==> src/rtl/ledmatrix_frame_seq.sv <==
// MAX7219 command-word generator for N_DEV cascaded 8x8 modules: setup words, then
// 8 row words per frame (static / countdown / scroll), paced by a valid/ready handshake.
module ledmatrix_frame_seq #(
    parameter int          N_DEV      = 4,
    parameter logic [3:0]  INTENSITY  = 4'hF,
    parameter int          HOLD_TICKS = 100,
    parameter int          CD_START   = 10
) (
    input  logic                  clk_100Hz,
    input  logic                  rst_n,
    input  logic                  start,
    input  logic [1:0]            mode,
    input  logic [8*N_DEV-1:0]    text_in,
    output logic [7:0]            glyph_char,
    output logic [2:0]            glyph_row,
    input  logic [7:0]            glyph_bits,
    output logic [16*N_DEV-1:0]   data,
    output logic                  data_valid,
    input  logic                  data_ready,
    output logic                  busy,
    output logic                  frame_done
);
    localparam int WW = 8*N_DEV;
    localparam int DW = (N_DEV > 1) ? $clog2(N_DEV) : 1;
    localparam int SW = $clog2(2*N_DEV);
    localparam int HW = (HOLD_TICKS > 1) ? $clog2(HOLD_TICKS) : 1;
    localparam logic [DW-1:0] DEV_LAST  = DW'(N_DEV-1);
    localparam logic [SW-1:0] SCR_LAST  = SW'(2*N_DEV-1);
    localparam logic [HW-1:0] HOLD_LAST = HW'(HOLD_TICKS-1);
    localparam logic [6:0]    CD_INIT   = 7'(CD_START);

    typedef enum logic [2:0] {S_IDLE, S_SETUP, S_LOAD, S_GLYPH, S_SEND, S_HOLD} state_e;

    state_e              state_q, state_d;
    logic [1:0]          mode_q, mode_d;
    logic [2:0]          set_idx_q, set_idx_d;
    logic [2:0]          row_q, row_d;
    logic [DW-1:0]       dev_q, dev_d;
    logic [WW-1:0]       win_q, win_d;
    logic [16*N_DEV-1:0] data_q, data_d;
    logic                valid_q, valid_d;
    logic                busy_q, busy_d;
    logic                fdone_q, fdone_d;
    logic                last_q, last_d;
    logic [6:0]          cd_q, cd_d;
    logic [SW-1:0]       scr_q, scr_d;
    logic [HW-1:0]       hold_q, hold_d;

    function automatic logic [15:0] setup_word(input logic [2:0] i);
        case (i)
            3'd0:    return 16'h0900;
            3'd1:    return {12'h0A0, INTENSITY};
            3'd2:    return 16'h0B07;
            3'd3:    return 16'h0C01;
            default: return 16'h0F00;
        endcase
    endfunction

    // Countdown digits land in the two rightmost slots; a zero tens digit is blanked.
    logic [6:0]          tens, units;
    logic [7:0]          tens_c, unit_c;
    logic [WW-1:0]       cd_win, sc_win;
    logic [32*N_DEV-1:0] dbl;

    always_comb begin
        tens   = cd_q / 7'd10;
        units  = cd_q % 7'd10;
        tens_c = (tens == 7'd0) ? 8'h00 : 8'h30 + {1'b0, tens};
        unit_c = 8'h30 + {1'b0, units};
        cd_win = WW'({tens_c, unit_c});
        // Circular view of {text, blanks}: doubling the sequence makes the wrap a plain shift.
        dbl    = {text_in, {WW{1'b0}}, text_in, {WW{1'b0}}} << {scr_q, 3'b000};
        sc_win = dbl[32*N_DEV-1 -: WW];
    end

    always_ff @(posedge clk_100Hz or negedge rst_n) begin
        if (!rst_n) begin
            state_q   <= S_IDLE;
            mode_q    <= '0;
            set_idx_q <= '0;
            row_q     <= '0;
            dev_q     <= '0;
            win_q     <= '0;
            data_q    <= '0;
            valid_q   <= 1'b0;
            busy_q    <= 1'b0;
            fdone_q   <= 1'b0;
            last_q    <= 1'b0;
            cd_q      <= '0;
            scr_q     <= '0;
            hold_q    <= '0;
        end else begin
            state_q   <= state_d;
            mode_q    <= mode_d;
            set_idx_q <= set_idx_d;
            row_q     <= row_d;
            dev_q     <= dev_d;
            win_q     <= win_d;
            data_q    <= data_d;
            valid_q   <= valid_d;
            busy_q    <= busy_d;
            fdone_q   <= fdone_d;
            last_q    <= last_d;
            cd_q      <= cd_d;
            scr_q     <= scr_d;
            hold_q    <= hold_d;
        end
    end

    always_comb begin
        state_d    = state_q;
        mode_d     = mode_q;
        set_idx_d  = set_idx_q;
        row_d      = row_q;
        dev_d      = dev_q;
        win_d      = win_q;
        data_d     = data_q;
        valid_d    = valid_q;
        busy_d     = busy_q;
        fdone_d    = 1'b0;
        last_d     = last_q;
        cd_d       = cd_q;
        scr_d      = scr_q;
        hold_d     = hold_q;
        glyph_char = '0;
        glyph_row  = '0;
        case (state_q)
            S_IDLE: if (start) begin
                mode_d    = mode;
                busy_d    = 1'b1;
                cd_d      = CD_INIT;
                scr_d     = '0;
                set_idx_d = '0;
                data_d    = {N_DEV{setup_word(3'd0)}};
                valid_d   = 1'b1;
                state_d   = S_SETUP;
            end
            S_SETUP: if (data_ready) begin
                if (set_idx_q == 3'd4) begin
                    valid_d = 1'b0;
                    state_d = S_LOAD;
                end else begin
                    set_idx_d = set_idx_q + 3'd1;
                    data_d    = {N_DEV{setup_word(set_idx_q + 3'd1)}};
                end
            end
            S_LOAD: begin
                case (mode_q)
                    2'd1: begin
                        win_d  = (cd_q == 7'd0) ? '0 : cd_win;
                        last_d = (cd_q == 7'd0);
                    end
                    2'd2: begin
                        win_d  = sc_win;
                        last_d = 1'b0;
                    end
                    default: begin
                        win_d  = text_in;
                        last_d = 1'b1;
                    end
                endcase
                dev_d   = DEV_LAST;
                row_d   = '0;
                state_d = S_GLYPH;
            end
            S_GLYPH: begin
                glyph_char = win_q[{dev_q, 3'b000} +: 8];
                glyph_row  = row_q;
                data_d[{dev_q, 4'b0000} +: 16] = {4'h0, {1'b0, row_q} + 4'd1, glyph_bits};
                if (dev_q == '0) begin
                    valid_d = 1'b1;
                    state_d = S_SEND;
                end else begin
                    dev_d = dev_q - 1'b1;
                end
            end
            S_SEND: if (data_ready) begin
                valid_d = 1'b0;
                if (row_q == 3'd7) begin
                    fdone_d = 1'b1;
                    hold_d  = '0;
                    state_d = S_HOLD;
                end else begin
                    row_d   = row_q + 3'd1;
                    dev_d   = DEV_LAST;
                    state_d = S_GLYPH;
                end
            end
            S_HOLD: begin
                if (hold_q == HOLD_LAST) begin
                    if (last_q) begin
                        busy_d  = 1'b0;
                        state_d = S_IDLE;
                    end else begin
                        if (mode_q == 2'd1) cd_d = cd_q - 7'd1;
                        if (mode_q == 2'd2) scr_d = (scr_q == SCR_LAST) ? '0 : scr_q + 1'b1;
                        state_d = S_LOAD;
                    end
                end else begin
                    hold_d = hold_q + 1'b1;
                end
            end
            default: state_d = S_IDLE;
        endcase
    end

    assign data       = data_q;
    assign data_valid = valid_q;
    assign busy       = busy_q;
    assign frame_done = fdone_q;
endmodule
==> config.mk <==
export PLATFORM = asap7
export DESIGN_NAME = ledmatrix_frame_seq
export DESIGN_NICKNAME = d
export VERILOG_FILES = /design/src/rtl/ledmatrix_frame_seq.sv
export SDC_FILE = /design/constraint.sdc
export NUM_CORES = 1
export LEC_CHECK = 0
export BUFFER_PORTS_ARGS = -buffer_cell BUFx2_ASAP7_75t_R
export CORE_UTILIZATION = 50
export CORNER = TC
export CTS_BUF_LIST = BUFx4_ASAP7_75t_R
export DETAILED_ROUTE_END_ITERATION = 10
export PLACE_DENSITY = 0.76
export SYNTH_ARGS = -nofsm -noshare
export SYNTH_HDL_FRONTEND = slang
export SYNTH_SLANG_ARGS = --single-unit
==> constraint.sdc <==
# times in ps, capacitances in fF
create_clock -name clk_100Hz -period 780 [get_ports clk_100Hz]
set_input_delay 0 -clock clk_100Hz [delete_from_list [all_inputs] [get_ports clk_100Hz]]
set_output_delay 0 -clock clk_100Hz [all_outputs]
set_load 1 [all_outputs]
Word level (Yosys, flattened, before mapping)
Cells that the tools add are included.
{"block": "totals", "wordCells": 140, "inputBits": 46, "output_inout_bits": 78, "register_bits": 130}
{"block": "op_classes", "div": 2, "eq_ne": 29, "n_reduce_logical": 23, "add_sub_neg": 10, "shifts": 4, "n_mux": 58}
{"op": "$mux W64", "n": 3}
{"op": "$pmux W64 S3", "n": 1}
{"op": "$shl A128 B6 Y128", "n": 1}
{"op": "$bwmux W64", "n": 1}
{"op": "$pmux W32 S2", "n": 1}
{"op": "$shift A16 B8 Y64 const A", "n": 1}
{"op": "$shiftx A16 B8 Y64", "n": 1}
{"op": "$mux W3", "n": 17}
{"op": "$mux W7", "n": 7}
{"op": "$pmux W11 S4", "n": 1}
{"op": "$shiftx A32 B6 Y8", "n": 1}
{"op": "$ne A2 B2 Y1 const B", "n": 15}
{"op": "$pmux W7 S2", "n": 2}
{"op": "$reduce_and A4 Y1", "n": 5}
{"op": "$pmux W3 S2", "n": 3}
{"op": "$pmux W3 S6", "n": 1}
{"op": "$add A6 B7 Y8 const A", "n": 2}
{"op": "$mux W16", "n": 1}
{"op": "$mux W8", "n": 2}
{"op": "$eq A3 B3 Y1 const B", "n": 5}
{"op": "$logic_not A7 Y1", "n": 2}
{"op": "$eq A3 B2 Y1 const B", "n": 4}
{"op": "$reduce_and A6 Y1", "n": 2}
{"op": "$mux W1", "n": 10}
{"op": "other kinds (24)", "n": 37}

Depth between registers and ports, before layout
Gate-level depths: netlist of run 1.
{"block": "logic_depth", "ltp_word": 6, "ltp_mapped": 8, "depth_no_buf": 6}

Worst setup path before layout of run 1
No wires, ideal clock.
{"block": "synth_path", "path_kind": "register to register", "startpoint": "reg state_q[0]", "endpoint": "reg hold_q[6]", "required_time_ps": 761.2, "stages_incl_launch_ff": 8, "n_path_buf": 1, "setup_slack_ps": 477.1, "period_less_slack_ps": 302.9, "setup_ps": 18.8, "arrival_time_ps": 284.0, "path_cell_list": "DFFASRHQNx1 -> BUFx6f -> NOR2x2 -> NAND2x1 -> OR5x1 -> OR3x1 -> XOR2x2 -> AND2x2"}
{"block": "synth_via", "elab_chain_len": 3, "word_cells_on_any_way": 8, "classes_between": "eq/ne (5); mux (1); reduce/logical (2)"}
{"item": "start, declared", "line": "34", "source": "state_e state_q, state_d;"}
{"item": "start signal, assigned", "line": "93", "source": "state_q <= state_d;"}
{"item": "$eq A3 B3 Y1", "line": "127", "source": "case (state_q)"}
{"item": "$ne A2 B2 Y1 (no line) or $reduce_bool A2 Y1 (tied branches)"}
{"item": "$reduce_and A4 Y1 (no line)"}
{"item": "end signal, assigned", "line": "106", "source": "hold_q <= hold_d;"}
{"item": "end, declared", "line": "47", "source": "logic [HW-1:0] hold_q, hold_d;"}
Parallel ways exist; a longest one is shown, timed or not.
A chain may end at the register's enable or synchronous reset.

Worst setup path in the final report of run 1
{"block": "layout_path", "startpoint": "reg scr_q[0]", "endpoint": "reg win_q[7]"}
{"block": "layout_via", "elab_chain_len": 2}
{"item": "start, declared", "line": "46", "source": "logic [SW-1:0] scr_q, scr_d;"}
{"item": "start signal, assigned", "line": "105", "source": "scr_q <= scr_d;"}
{"item": "$shl A128 B6 Y128", "line": "72", "source": "dbl = {text_in, {WW{1'b0}}, text_in, {WW{1'b0}}} << {scr_q, 3'b000};"}
{"item": "$pmux W32 S2", "line": "148", "source": "case (mode_q)"}
{"item": "end signal, assigned", "line": "98", "source": "win_q <= win_d;"}
{"item": "end, declared", "line": "39", "source": "logic [WW-1:0] win_q, win_d;"}
No other way between the ends.

==> flow_metrics.py, run 1 <==
metrics = {
    "power_and_ir_drop": {
        "p_leak_nw": 107,
        "p_seq_share_pct": 32.0,
        "powerDensity_nw_per_um2": 7410,
        "p_sw_w": 0.000481,
        "power_frac_comb_pct": 55.6,
        "irDropWorstVdd_uv": 2540,
        "p_int_w": 0.000617,
        "power_w": 0.00110,
        "swShare_pct": 43.8,
        "pwr-share-clk_pct": 12.3,
    },
    "placed_design": {
        "dp_cells": 1193,
        "numPortBuffers": 123,
        "place_area_um2": 135,
        "hpwl_um": 2010,
        "place_congestion": 0.610,
    },
    "clocking": {
        "cts_resized": 0,
        "cts.sinks": 130,
        "clk_path_buf_depth": 2,
        "clk_latency_ps": 77,
        "postCtsSetupBuffers": 0,
        "tritoncts": "done",
        "path_clk_slew_ps": 28,
        "clock-root-buffer": "BUFx4",
        "numCtsBuffers": 17,
        "cts-htree-levels": 4,
    },
    "route": {
        "top_layer": "M5",
        "m4_length_um": 416,
        "ant_nets": 0,
        "drc": 0,
        "first_pass_iters": 4,
        "routed_via_density": 7.47,
        "first_iter_violations": 340,
        "routedLengthm2_um": 993,
        "m3_length_um": 1390,
        "wl_per_cell_um": 2.12,
        "drt-total-wl_um": 2890,
        "via_count": 10200,
    },
    "worst_setup_path": {
        "crit_fanout": 30,
        "r2r_cells": 7,
        "r2r-start": "scr_q[0]",
        "endpoint_kind": "flop",
        "critPathLaunchType": "flop",
        "path_class": "reg -> reg",
        "rrSetupSlack_ps": 298,
        "cp.required_ps": 849,
        "cp-endpoint": "win_q[7]",
        "cp-startpoint": "scr_q[0]",
        "r2r_end": "win_q[7]",
        "cp.arrival_ps": 551,
    },
    "sta": {
        "final.setup_skew_ps": 6.93,
        "worst_pin_slew_ps": 258,
        "setup_viol": 0,
        "rsz0062_at_grt": "false",
        "slew_viol_final": 0,
        "slew_headroom_pct": 19.4,
        "fin_crit_sh_pct": 61.7,
        "final.setup.tns_ps": 0,
        "finalHoldViolations": 0,
        "clock.fmax_mhz": 2080,
        "finalCriticalPeriod_ps": 482,
        "timing.hold.ws_ps": 1.86,
    },
    "synthesis": {
        "synthMostInstantiatedCell": "DFFASRHQNx1",
        "synth.ff_latch_count": 130,
        "postSynthAreaPerCell_um2": 0.137,
        "syn_inst": 889,
        "synth-main-ff-cell": "DFFASRHQNx1",
        "yosys-top-cells-area": "DFFASRHQNx1 (41%), AO21x1 (5.3%), AND2x2 (5.0%)",
        "yosys.area.top_type_share_pct": 40.5,
        "yosysWarnings": 1,
        "yosysUniqueCellTypes": 44,
        "ys_top_cells_by_count": "DFFASRHQNx1 (130), INVx1 (118), AO21x1 (74), AND2x2 (69), NAND2x1 (52)",
        "yosysTopAreaCell": "DFFASRHQNx1",
        "syn_area_um2": 122,
        "yosysSeqAreaShare_pct": 40.5,
        "async_flop_share_pct": 100,
    },
    "min_path": {
        "whs_path_depth": 4,
        "hp-class": "in -> reg",
    },
    "finish": {
        "area_growth_pct": 21.7,
        "antenna_cells": 0,
        "drive_gt1_share_pct": 40.7,
        "final_cells": 1361,
        "fill_cells": 1245,
        "final_area_um2": 148,
        "fin_nets": 1280,
    },
    "grt": {
        "grt_pass1_vias": 9168,
        "track_usage_pct": 11.4,
        "grt_max_degree": 81,
        "grt_pass1_wl_um": 4590,
        "gr-total-overflow": 0,
    },
    "floorplan": {
        "die_w_um": 17.6,
        "num_rows": 57,
        "io_pins": 124,
        "initial_core_util_pct": 50.8,
        "core_um2": 239,
        "die_h_um": 17.6,
        "die_area_um2": 310,
    },
    "status": {
        "status": "finished, final reports clean",
    },
    "run": {
        "maxCapViolCount": 0,
    },
}
layout by cell type, fill, tap and decap left out, types with 5 or more instances in the layout:
cell type and count:
AND2x2 69, AND3x1 37, AND4x1 16, AO21x1 74, AO221x1 38, AO22x1 34, AO22x2 20, AO32x1 19
AOI21x1 16, AOI22x1 14, BUFx2 258, BUFx4 18, DFFASRHQNx1 130, INVx1 118, NAND2x1 52, NOR2x1 20
OA211x2 32, OA21x2 48, OAI21x1 5, OR2x2 18, OR3x1 15, OR4x1 8, TIEHIx1 130
area by class of cell:
cell class | count | area, um^2 | share of cell area [%]
Clock buffer | 18 | 1.84 | 1.24
Timing Repair Buffer | 261 | 19.1 | 12.9
Clock inverter | 14 | 1.72 | 1.16
Multi-Input combinational cell | 575 | 61.9 | 41.8
Inverter | 119 | 5.23 | 3.53
Tap cell | 114 | 3.32 | 2.24
Tie cell | 130 | 5.69 | 3.84
Sequential cell | 130 | 49.3 | 33.3
logic make-up (layout without fill, tap and decap cells):
family,count (synthesis),in the layout,share of synthesized area [%]
and+or+nand+nor,253,253,19.4
AOI/OAI and AO/OA,312,312,30.2
adders and majority gates,3,3,0.324
buffers and inverters,183,412,8.59
xor gates and xnor gates,7,7,0.923
DFF,130,130,40.5
other,1,130,0.0359
flip-flops by register name, summed over array words and instances (netlist names), 2 cells and up:
| register | cells |
|---|---|
| scr_q | 3 |
| mode_q | 2 |
| cd_q | 7 |
| data | 64 |
| row_q | 3 |
| dev_q | 2 |
| set_idx_q | 3 |
| hold_q | 7 |
| win_q | 32 |
| state_q | 3 |
metal layers:
layer / vias up / global-route usage, %
M3: 840 / 22.4
M7: - / 0
M6: 0 / 0
M5: 0 / 3.02
M4: 81 / 2.89
M2: 5526 / 27.8
M1: 3724 / -
repair_timing:
action / in CTS / in global routing
setup endpoints to repair: 0 / 0
hold buffers: 133 / 3
endpoints found under the hold margin: 123 / 4
worst min path at each step:
stage	start	endpoint	slack, ps
2_1_floorplan	rst_n	busy	-21
3_3_place_gp	rst_n	mode_q[0]	23
3_5_place_dp	mode[1]	mode_q[1]	25
4_1_cts	data_ready	frame_done	0.7
5_1_grt	start	state_q[0]	0.1
6_report	start	state_q[0]	2
critical path: stages (launching register included):
cell	delay (ps)
DFFASRHQNx1	138
INVx1	131
AND2x2	69
AO22x1	32
AO22x1	25
AO221x1	32
BUFx2	21
OA21x2	16
power groups by stage:
| stage | clock network [W] | logic, W | registers, W |
|---|---|---|---|
| final | 0.000135 | 0.000611 | 0.000352 |
| after global routing | 0.000142 | 0.000638 | 0.000357 |
| after CTS | 0.000136 | 0.000604 | 0.000351 |
| after detailed placement | 0 | 0.000581 | 0.000356 |
| after global placement | 0 | 0.000576 | 0.000355 |
| after floorplan | 0 | 0.000567 | 0.000303 |
per-stage QoR:
stage	setup WS, ps	util [%]
6_report	298	61.9
2_1_floorplan	477	-
3_3_place_gp	340	56.3
4_1_cts	309	61.8
5_1_grt	285	61.9
3_5_place_dp	335	56.3
No activity file was read; power rests on OpenSTA's default activity.
==> run 2, diff against run 1 <==
clock period = 494 ps   (was 780 ps; I/O delays follow)
==> run 2 against run 1 <==
The run now ends with negative hold slack unresolved. Final cell count up 0.66%. Clock skew is 0.72 ps lower. Global-route usage hardly changed. Flip-flop and latch count did not move. Sequential power grew 44%. Total power increased by 59%. Wire length grew 0.87%. Count of clock-buffer cells in the layout stayed put. Hold slack got worse by 12 ps. Non-clock buffer count grew 9. Critical path type unchanged. Highest routed layer unchanged.
==> flow_metrics.py, run 2 (synthesis gave the netlist of run 1 again) <==
metrics = {
    "status": {
        "status": "finished with violations",
        "failed_checks": "negative hold slack",
    },
    "worst_setup_path": {
        "r2r_end": "data[39]",
        "crit_fanout": 21,
        "cp.required_ps": 566,
        "path_class": "reg -> reg",
        "r2r_cells": 6,
        "cpMostUsedCell": "NOR2x2",
        "critPathLaunchType": "flop",
        "cp-startpoint": "state_q[0]",
        "r2r-start": "state_q[0]",
        "slowest_delay_ps": 113,
        "cp.arrival_ps": 476,
        "critPathTopFamily": "simple AND/OR/NAND/NOR gates",
        "crit_slowest_cell": "DFFASRHQNx1",
        "rrSetupSlack_ps": 90,
        "cp_num_buf_inv": 1,
        "endpoint_kind": "flop",
        "crit_path_cell_trace": "NOR2x2 -> AND2x2 -> AND3x1 -> NOR2x2 -> AO22x1 -> BUFx2",
        "cp_num_cells": 6,
    },
    "sta": {
        "slew_viol_final": 0,
        "worst_pin_slew_ps": 243,
        "finalCriticalPeriod_ps": 404,
        "rsz0062_at_grt": "false",
        "final.setup.tns_ps": 0,
        "fin_crit_sh_pct": 81.7,
        "clock.fmax_mhz": 2480,
        "slew_headroom_pct": 24.0,
        "timing.hold.ws_ps": -9.81,
        "finalHoldViolations": 7,
        "final.setup_skew_ps": 6.21,
        "setup_viol": 0,
    },
    "floorplan": {
        "die_area_um2": 310,
        "die_h_um": 17.6,
        "initial_core_util_pct": 50.8,
        "io_pins": 124,
        "die_w_um": 17.6,
        "num_rows": 57,
        "core_um2": 239,
    },
    "grt": {
        "grt_pass1_wl_um": 4560,
        "gr-total-overflow": 0,
        "grt_max_degree": 82,
        "track_usage_pct": 11.4,
        "grt_pass1_vias": 9019,
    },
    "finish": {
        "area_growth_pct": 22.4,
        "final_common_cell": "BUFx2",
        "fin_nets": 1289,
        "multiInputGateArea_um2": 61.9,
        "final_cells": 1370,
        "fill_cells": 1226,
        "antenna_cells": 0,
        "final_area_um2": 149,
        "drive_gt1_share_pct": 41.1,
        "largest_reg_flops": 64,
        "final_cell_mix": "BUFx2 (255), DFFASRHQNx1 (130), TIEHIx1 (130), INVx1 (118), AO21x1 (74)",
        "regArea_um2": 49.3,
    },
    "power_and_ir_drop": {
        "powerDensity_nw_per_um2": 11700,
        "p_leak_nw": 108,
        "power_w": 0.00175,
        "irDropWorstVdd_uv": 4420,
    },
    "route": {
        "ant_nets": 0,
        "via_count": 10200,
        "routed_via_density": 7.45,
        "first_iter_violations": 355,
        "wl_per_cell_um": 2.13,
        "drc": 0,
        "first_pass_iters": 4,
        "drt-total-wl_um": 2910,
    },
    "clocking": {
        "cts-htree-levels": 4,
        "path_clk_slew_ps": 27,
        "clk_latency_ps": 76,
        "numCtsBuffers": 17,
        "cts.sinks": 130,
        "cts_resized": 0,
        "ctsHoldBuffers": 128,
        "clock-root-buffer": "BUFx4",
        "clk_path_buf_depth": 2,
        "tritoncts": "done",
        "postCtsSetupBuffers": 0,
    },
    "min_path": {
        "hp-class": "in -> async",
    },
    "placed_design": {
        "hpwl_um": 2030,
        "place_area_um2": 136,
        "numPortBuffers": 123,
        "dp_cells": 1205,
        "place_congestion": 0.607,
    },
    "run": {
        "maxCapViolCount": 0,
    },
}
run 2: cell count changes in the layout (fill, tap and decap cells not counted), sizes merged:
cell and delta:
BUF +9
run 2: power breakdown:
part | internal [W] | switching [W]
Clock | 0.0000802 | 0.000133
Combinational | 0.000490 | 0.000538
Sequential | 0.000415 | 0.0000936
run 2: routing by layer:
layer	vias to the layer above	GRT usage, %	wire, um
M1	3742	-	-
M2	5470	27.4	980
M3	900	22.5	1400
M4	100	3.53	446
M5	0	2.74	89
M6	0	0	0
M7	-	0	0
run 2: tightest hold or removal path, stage by stage:
cell    delay, ps
BUFx2          13
BUFx2          15
BUFx2          16
BUFx3          19
BUFx6f         37
run 2: per-stage QoR:
stage,utilization (%),setup slack (ps)
2_1_floorplan,-,191
3_3_place_gp,56.7,118
3_5_place_dp,56.7,111
4_1_cts,62.1,95.1
5_1_grt,62.2,75.3
6_report,62.2,90.2
run 2: cell type report:
| class | instances | share of cell area [%] |
|---|---|---|
| Tie cell | 130 | 3.82 |
| Timing Repair Buffer | 270 | 13.4 |
| Clock buffer | 18 | 1.23 |
| Clock inverter | 14 | 1.16 |
| Multi-Input combinational cell | 575 | 41.6 |
| Inverter | 119 | 3.51 |
| Tap cell | 114 | 2.23 |
| Sequential cell | 130 | 33.1 |
run 2: worst max-delay path by stage:
stage | endpoint | slack, ps
6_report | data[39] | 90
3_3_place_gp | data[22] | 118
2_1_floorplan | hold_q[6] | 191
5_1_grt | data[39] | 75
3_5_place_dp | data[23] | 111
4_1_cts | data[39] | 95
==> run 3, diff against run 2 <==
clock period = 380 ps   (was 494 ps; I/O delays follow)
==> run 3 against run 2 <==
The flow now finishes without violations. Hold slack better by 13 ps. Global-route usage increased by 0.059 points. Maximum frequency grew 11%. First-iteration DRC count is 21% higher. Clock power is 35% higher.
==> flow_metrics.py, run 3 (synthesis gave the netlist of run 1 again) <==
metrics = {
    "status": {
        "status": "finished, final reports clean",
    },
    "route": {
        "drc": 0,
        "wl_per_cell_um": 2.11,
        "via_count": 10300,
        "first_iter_violations": 431,
        "ant_nets": 0,
        "routed_via_density": 7.41,
        "first_pass_iters": 5,
        "drt-total-wl_um": 2910,
    },
    "worst_setup_path": {
        "cp.required_ps": 452,
        "r2r_end": "data[39]",
        "critPathLaunchType": "flop",
        "cp.arrival_ps": 437,
        "path_class": "reg -> reg",
        "crit_fanout": 21,
        "rrSetupSlack_ps": 15,
        "r2r_cells": 6,
        "endpoint_kind": "flop",
        "r2r-start": "state_q[2]",
    },
    "finish": {
        "final_area_um2": 151,
        "final_cells": 1384,
        "final_cell_mix": "BUFx2 (254), DFFASRHQNx1 (130), TIEHIx1 (130), INVx1 (118), AO21x1 (74)",
        "largest_reg_flops": 64,
        "antenna_cells": 0,
        "drive_gt1_share_pct": 41.7,
        "final_util_pct": 63.1,
        "fin_nets": 1303,
        "area_growth_pct": 24.1,
        "final_common_cell": "BUFx2",
    },
    "clocking": {
        "cts_resized": 0,
        "path_clk_slew_ps": 26,
        "cts.sinks": 130,
        "numCtsBuffers": 17,
        "ctsHoldBuffers": 131,
        "clk_path_buf_depth": 2,
        "cts-htree-levels": 4,
        "postCtsSetupBuffers": 0,
        "tritoncts": "done",
        "clk_latency_ps": 77,
        "clock-root-buffer": "BUFx4",
    },
    "placed_design": {
        "place_congestion": 0.594,
        "dp_cells": 1220,
        "hpwl_um": 2030,
        "numPortBuffers": 123,
        "place_area_um2": 137,
        "post-place-ws_ps": 44.4,
    },
    "power_and_ir_drop": {
        "irDropWorstVdd_uv": 6260,
        "power_frac_comb_pct": 59.7,
        "powerDensity_nw_per_um2": 15200,
        "p_seq_share_pct": 27.7,
        "p_int_w": 0.00130,
        "p_leak_nw": 111,
        "pwr-share-clk_pct": 12.5,
        "swShare_pct": 43.6,
        "p_sw_w": 0.00100,
    },
    "sta": {
        "slew_viol_final": 0,
        "final.setup.tns_ps": 0,
        "timing.final.ws_setup_ps": 15.4,
        "finalHoldViolations": 0,
        "finalCriticalPeriod_ps": 365,
        "clock.fmax_mhz": 2740,
        "fin_crit_sh_pct": 95.9,
        "slew_headroom_pct": 57.2,
        "worst_pin_slew_ps": 137,
        "setup_viol": 0,
        "rsz0062_at_grt": "false",
        "final.setup_skew_ps": 6.34,
    },
    "run": {
        "maxCapViolCount": 0,
    },
    "grt": {
        "grt_max_degree": 77,
        "grt_pass1_wl_um": 4600,
        "gr-total-overflow": 0,
        "track_usage_pct": 11.5,
        "grt_pass1_vias": 9075,
    },
    "floorplan": {
        "num_rows": 57,
        "die_h_um": 17.6,
        "core_um2": 239,
        "io_pins": 124,
        "die_area_um2": 310,
        "initial_core_util_pct": 50.8,
        "die_w_um": 17.6,
    },
    "min_path": {
        "hp-class": "in -> reg",
        "hp-start": "text_in[19]",
        "whs_endpoint": "win_q[19]",
        "whs_path_depth": 5,
    },
}
-- run 3: layer usage --
| metal | wire, um | global-route usage (%) | vias to the layer above |
|---|---|---|---|
| M1 | - | - | 3770 |
| M2 | 956 | 28.3 | 5452 |
| M3 | 1380 | 22.1 | 936 |
| M4 | 476 | 3.25 | 100 |
| M5 | 96 | 2.88 | 0 |
| M6 | 0 | 0 | 0 |
| M7 | 0 | 0 | - |
-- run 3: how the worst max path moves through the flow --
| stage | startpoint | depth (start not counted) | slack, ps | end |
|---|---|---|---|---|
| global route | state_q[2] | 6 | 3 | data[39] |
| global placement | state_q[2] | 5 | 50 | data[38] |
| finish | state_q[2] | 6 | 15 | data[39] |
| CTS | state_q[2] | 6 | 23 | data[39] |
| floorplan | state_q[0] | 7 | 77 | hold_q[6] |
| detailed placement | state_q[2] | 5 | 44 | data[36] |
-- run 3: power by group through the flow --
stage / sequential [W] / clock, W / combinational (W)
floorplan: 0.000621 / 0 / 0.00116
global placement: 0.000645 / 0 / 0.00130
detailed placement: 0.000648 / 0 / 0.00131
CTS: 0.000638 / 0.000289 / 0.00136
global route: 0.000646 / 0.000303 / 0.00144
finish: 0.000637 / 0.000288 / 0.00137
-- run 3: cell type report --
cell class | count | area, um^2
clock buffers | 17 | 1.74
clock inverters | 15 | 2.57
fillers | 1222 | 88.3
inverters | 119 | 5.23
multi-input cells | 575 | 61.9
flip-flops and latches | 130 | 49.3
well taps | 114 | 3.32
tie cells | 130 | 5.69
repair buffers | 284 | 21.3
-- run 3: critical path: stages (launching register included) --
cell and delay [ps]:
DFFASRHQNx1 83, BUFx3 36, AND2x2 47, AND3x1 74, NOR2x2 53, AO22x1 42, BUFx2 20
-- run 3: stage by stage --
| stage | total power, W | hold WS (ps) |
|---|---|---|
| detailed placement | 0.00196 | 8.74 |
| floorplan | 0.00179 | -21.2 |
| global route | 0.00238 | 0.304 |
| global placement | 0.00195 | 8.53 |
| CTS | 0.00229 | 0.124 |
| finish | 0.00230 | 3.11 |
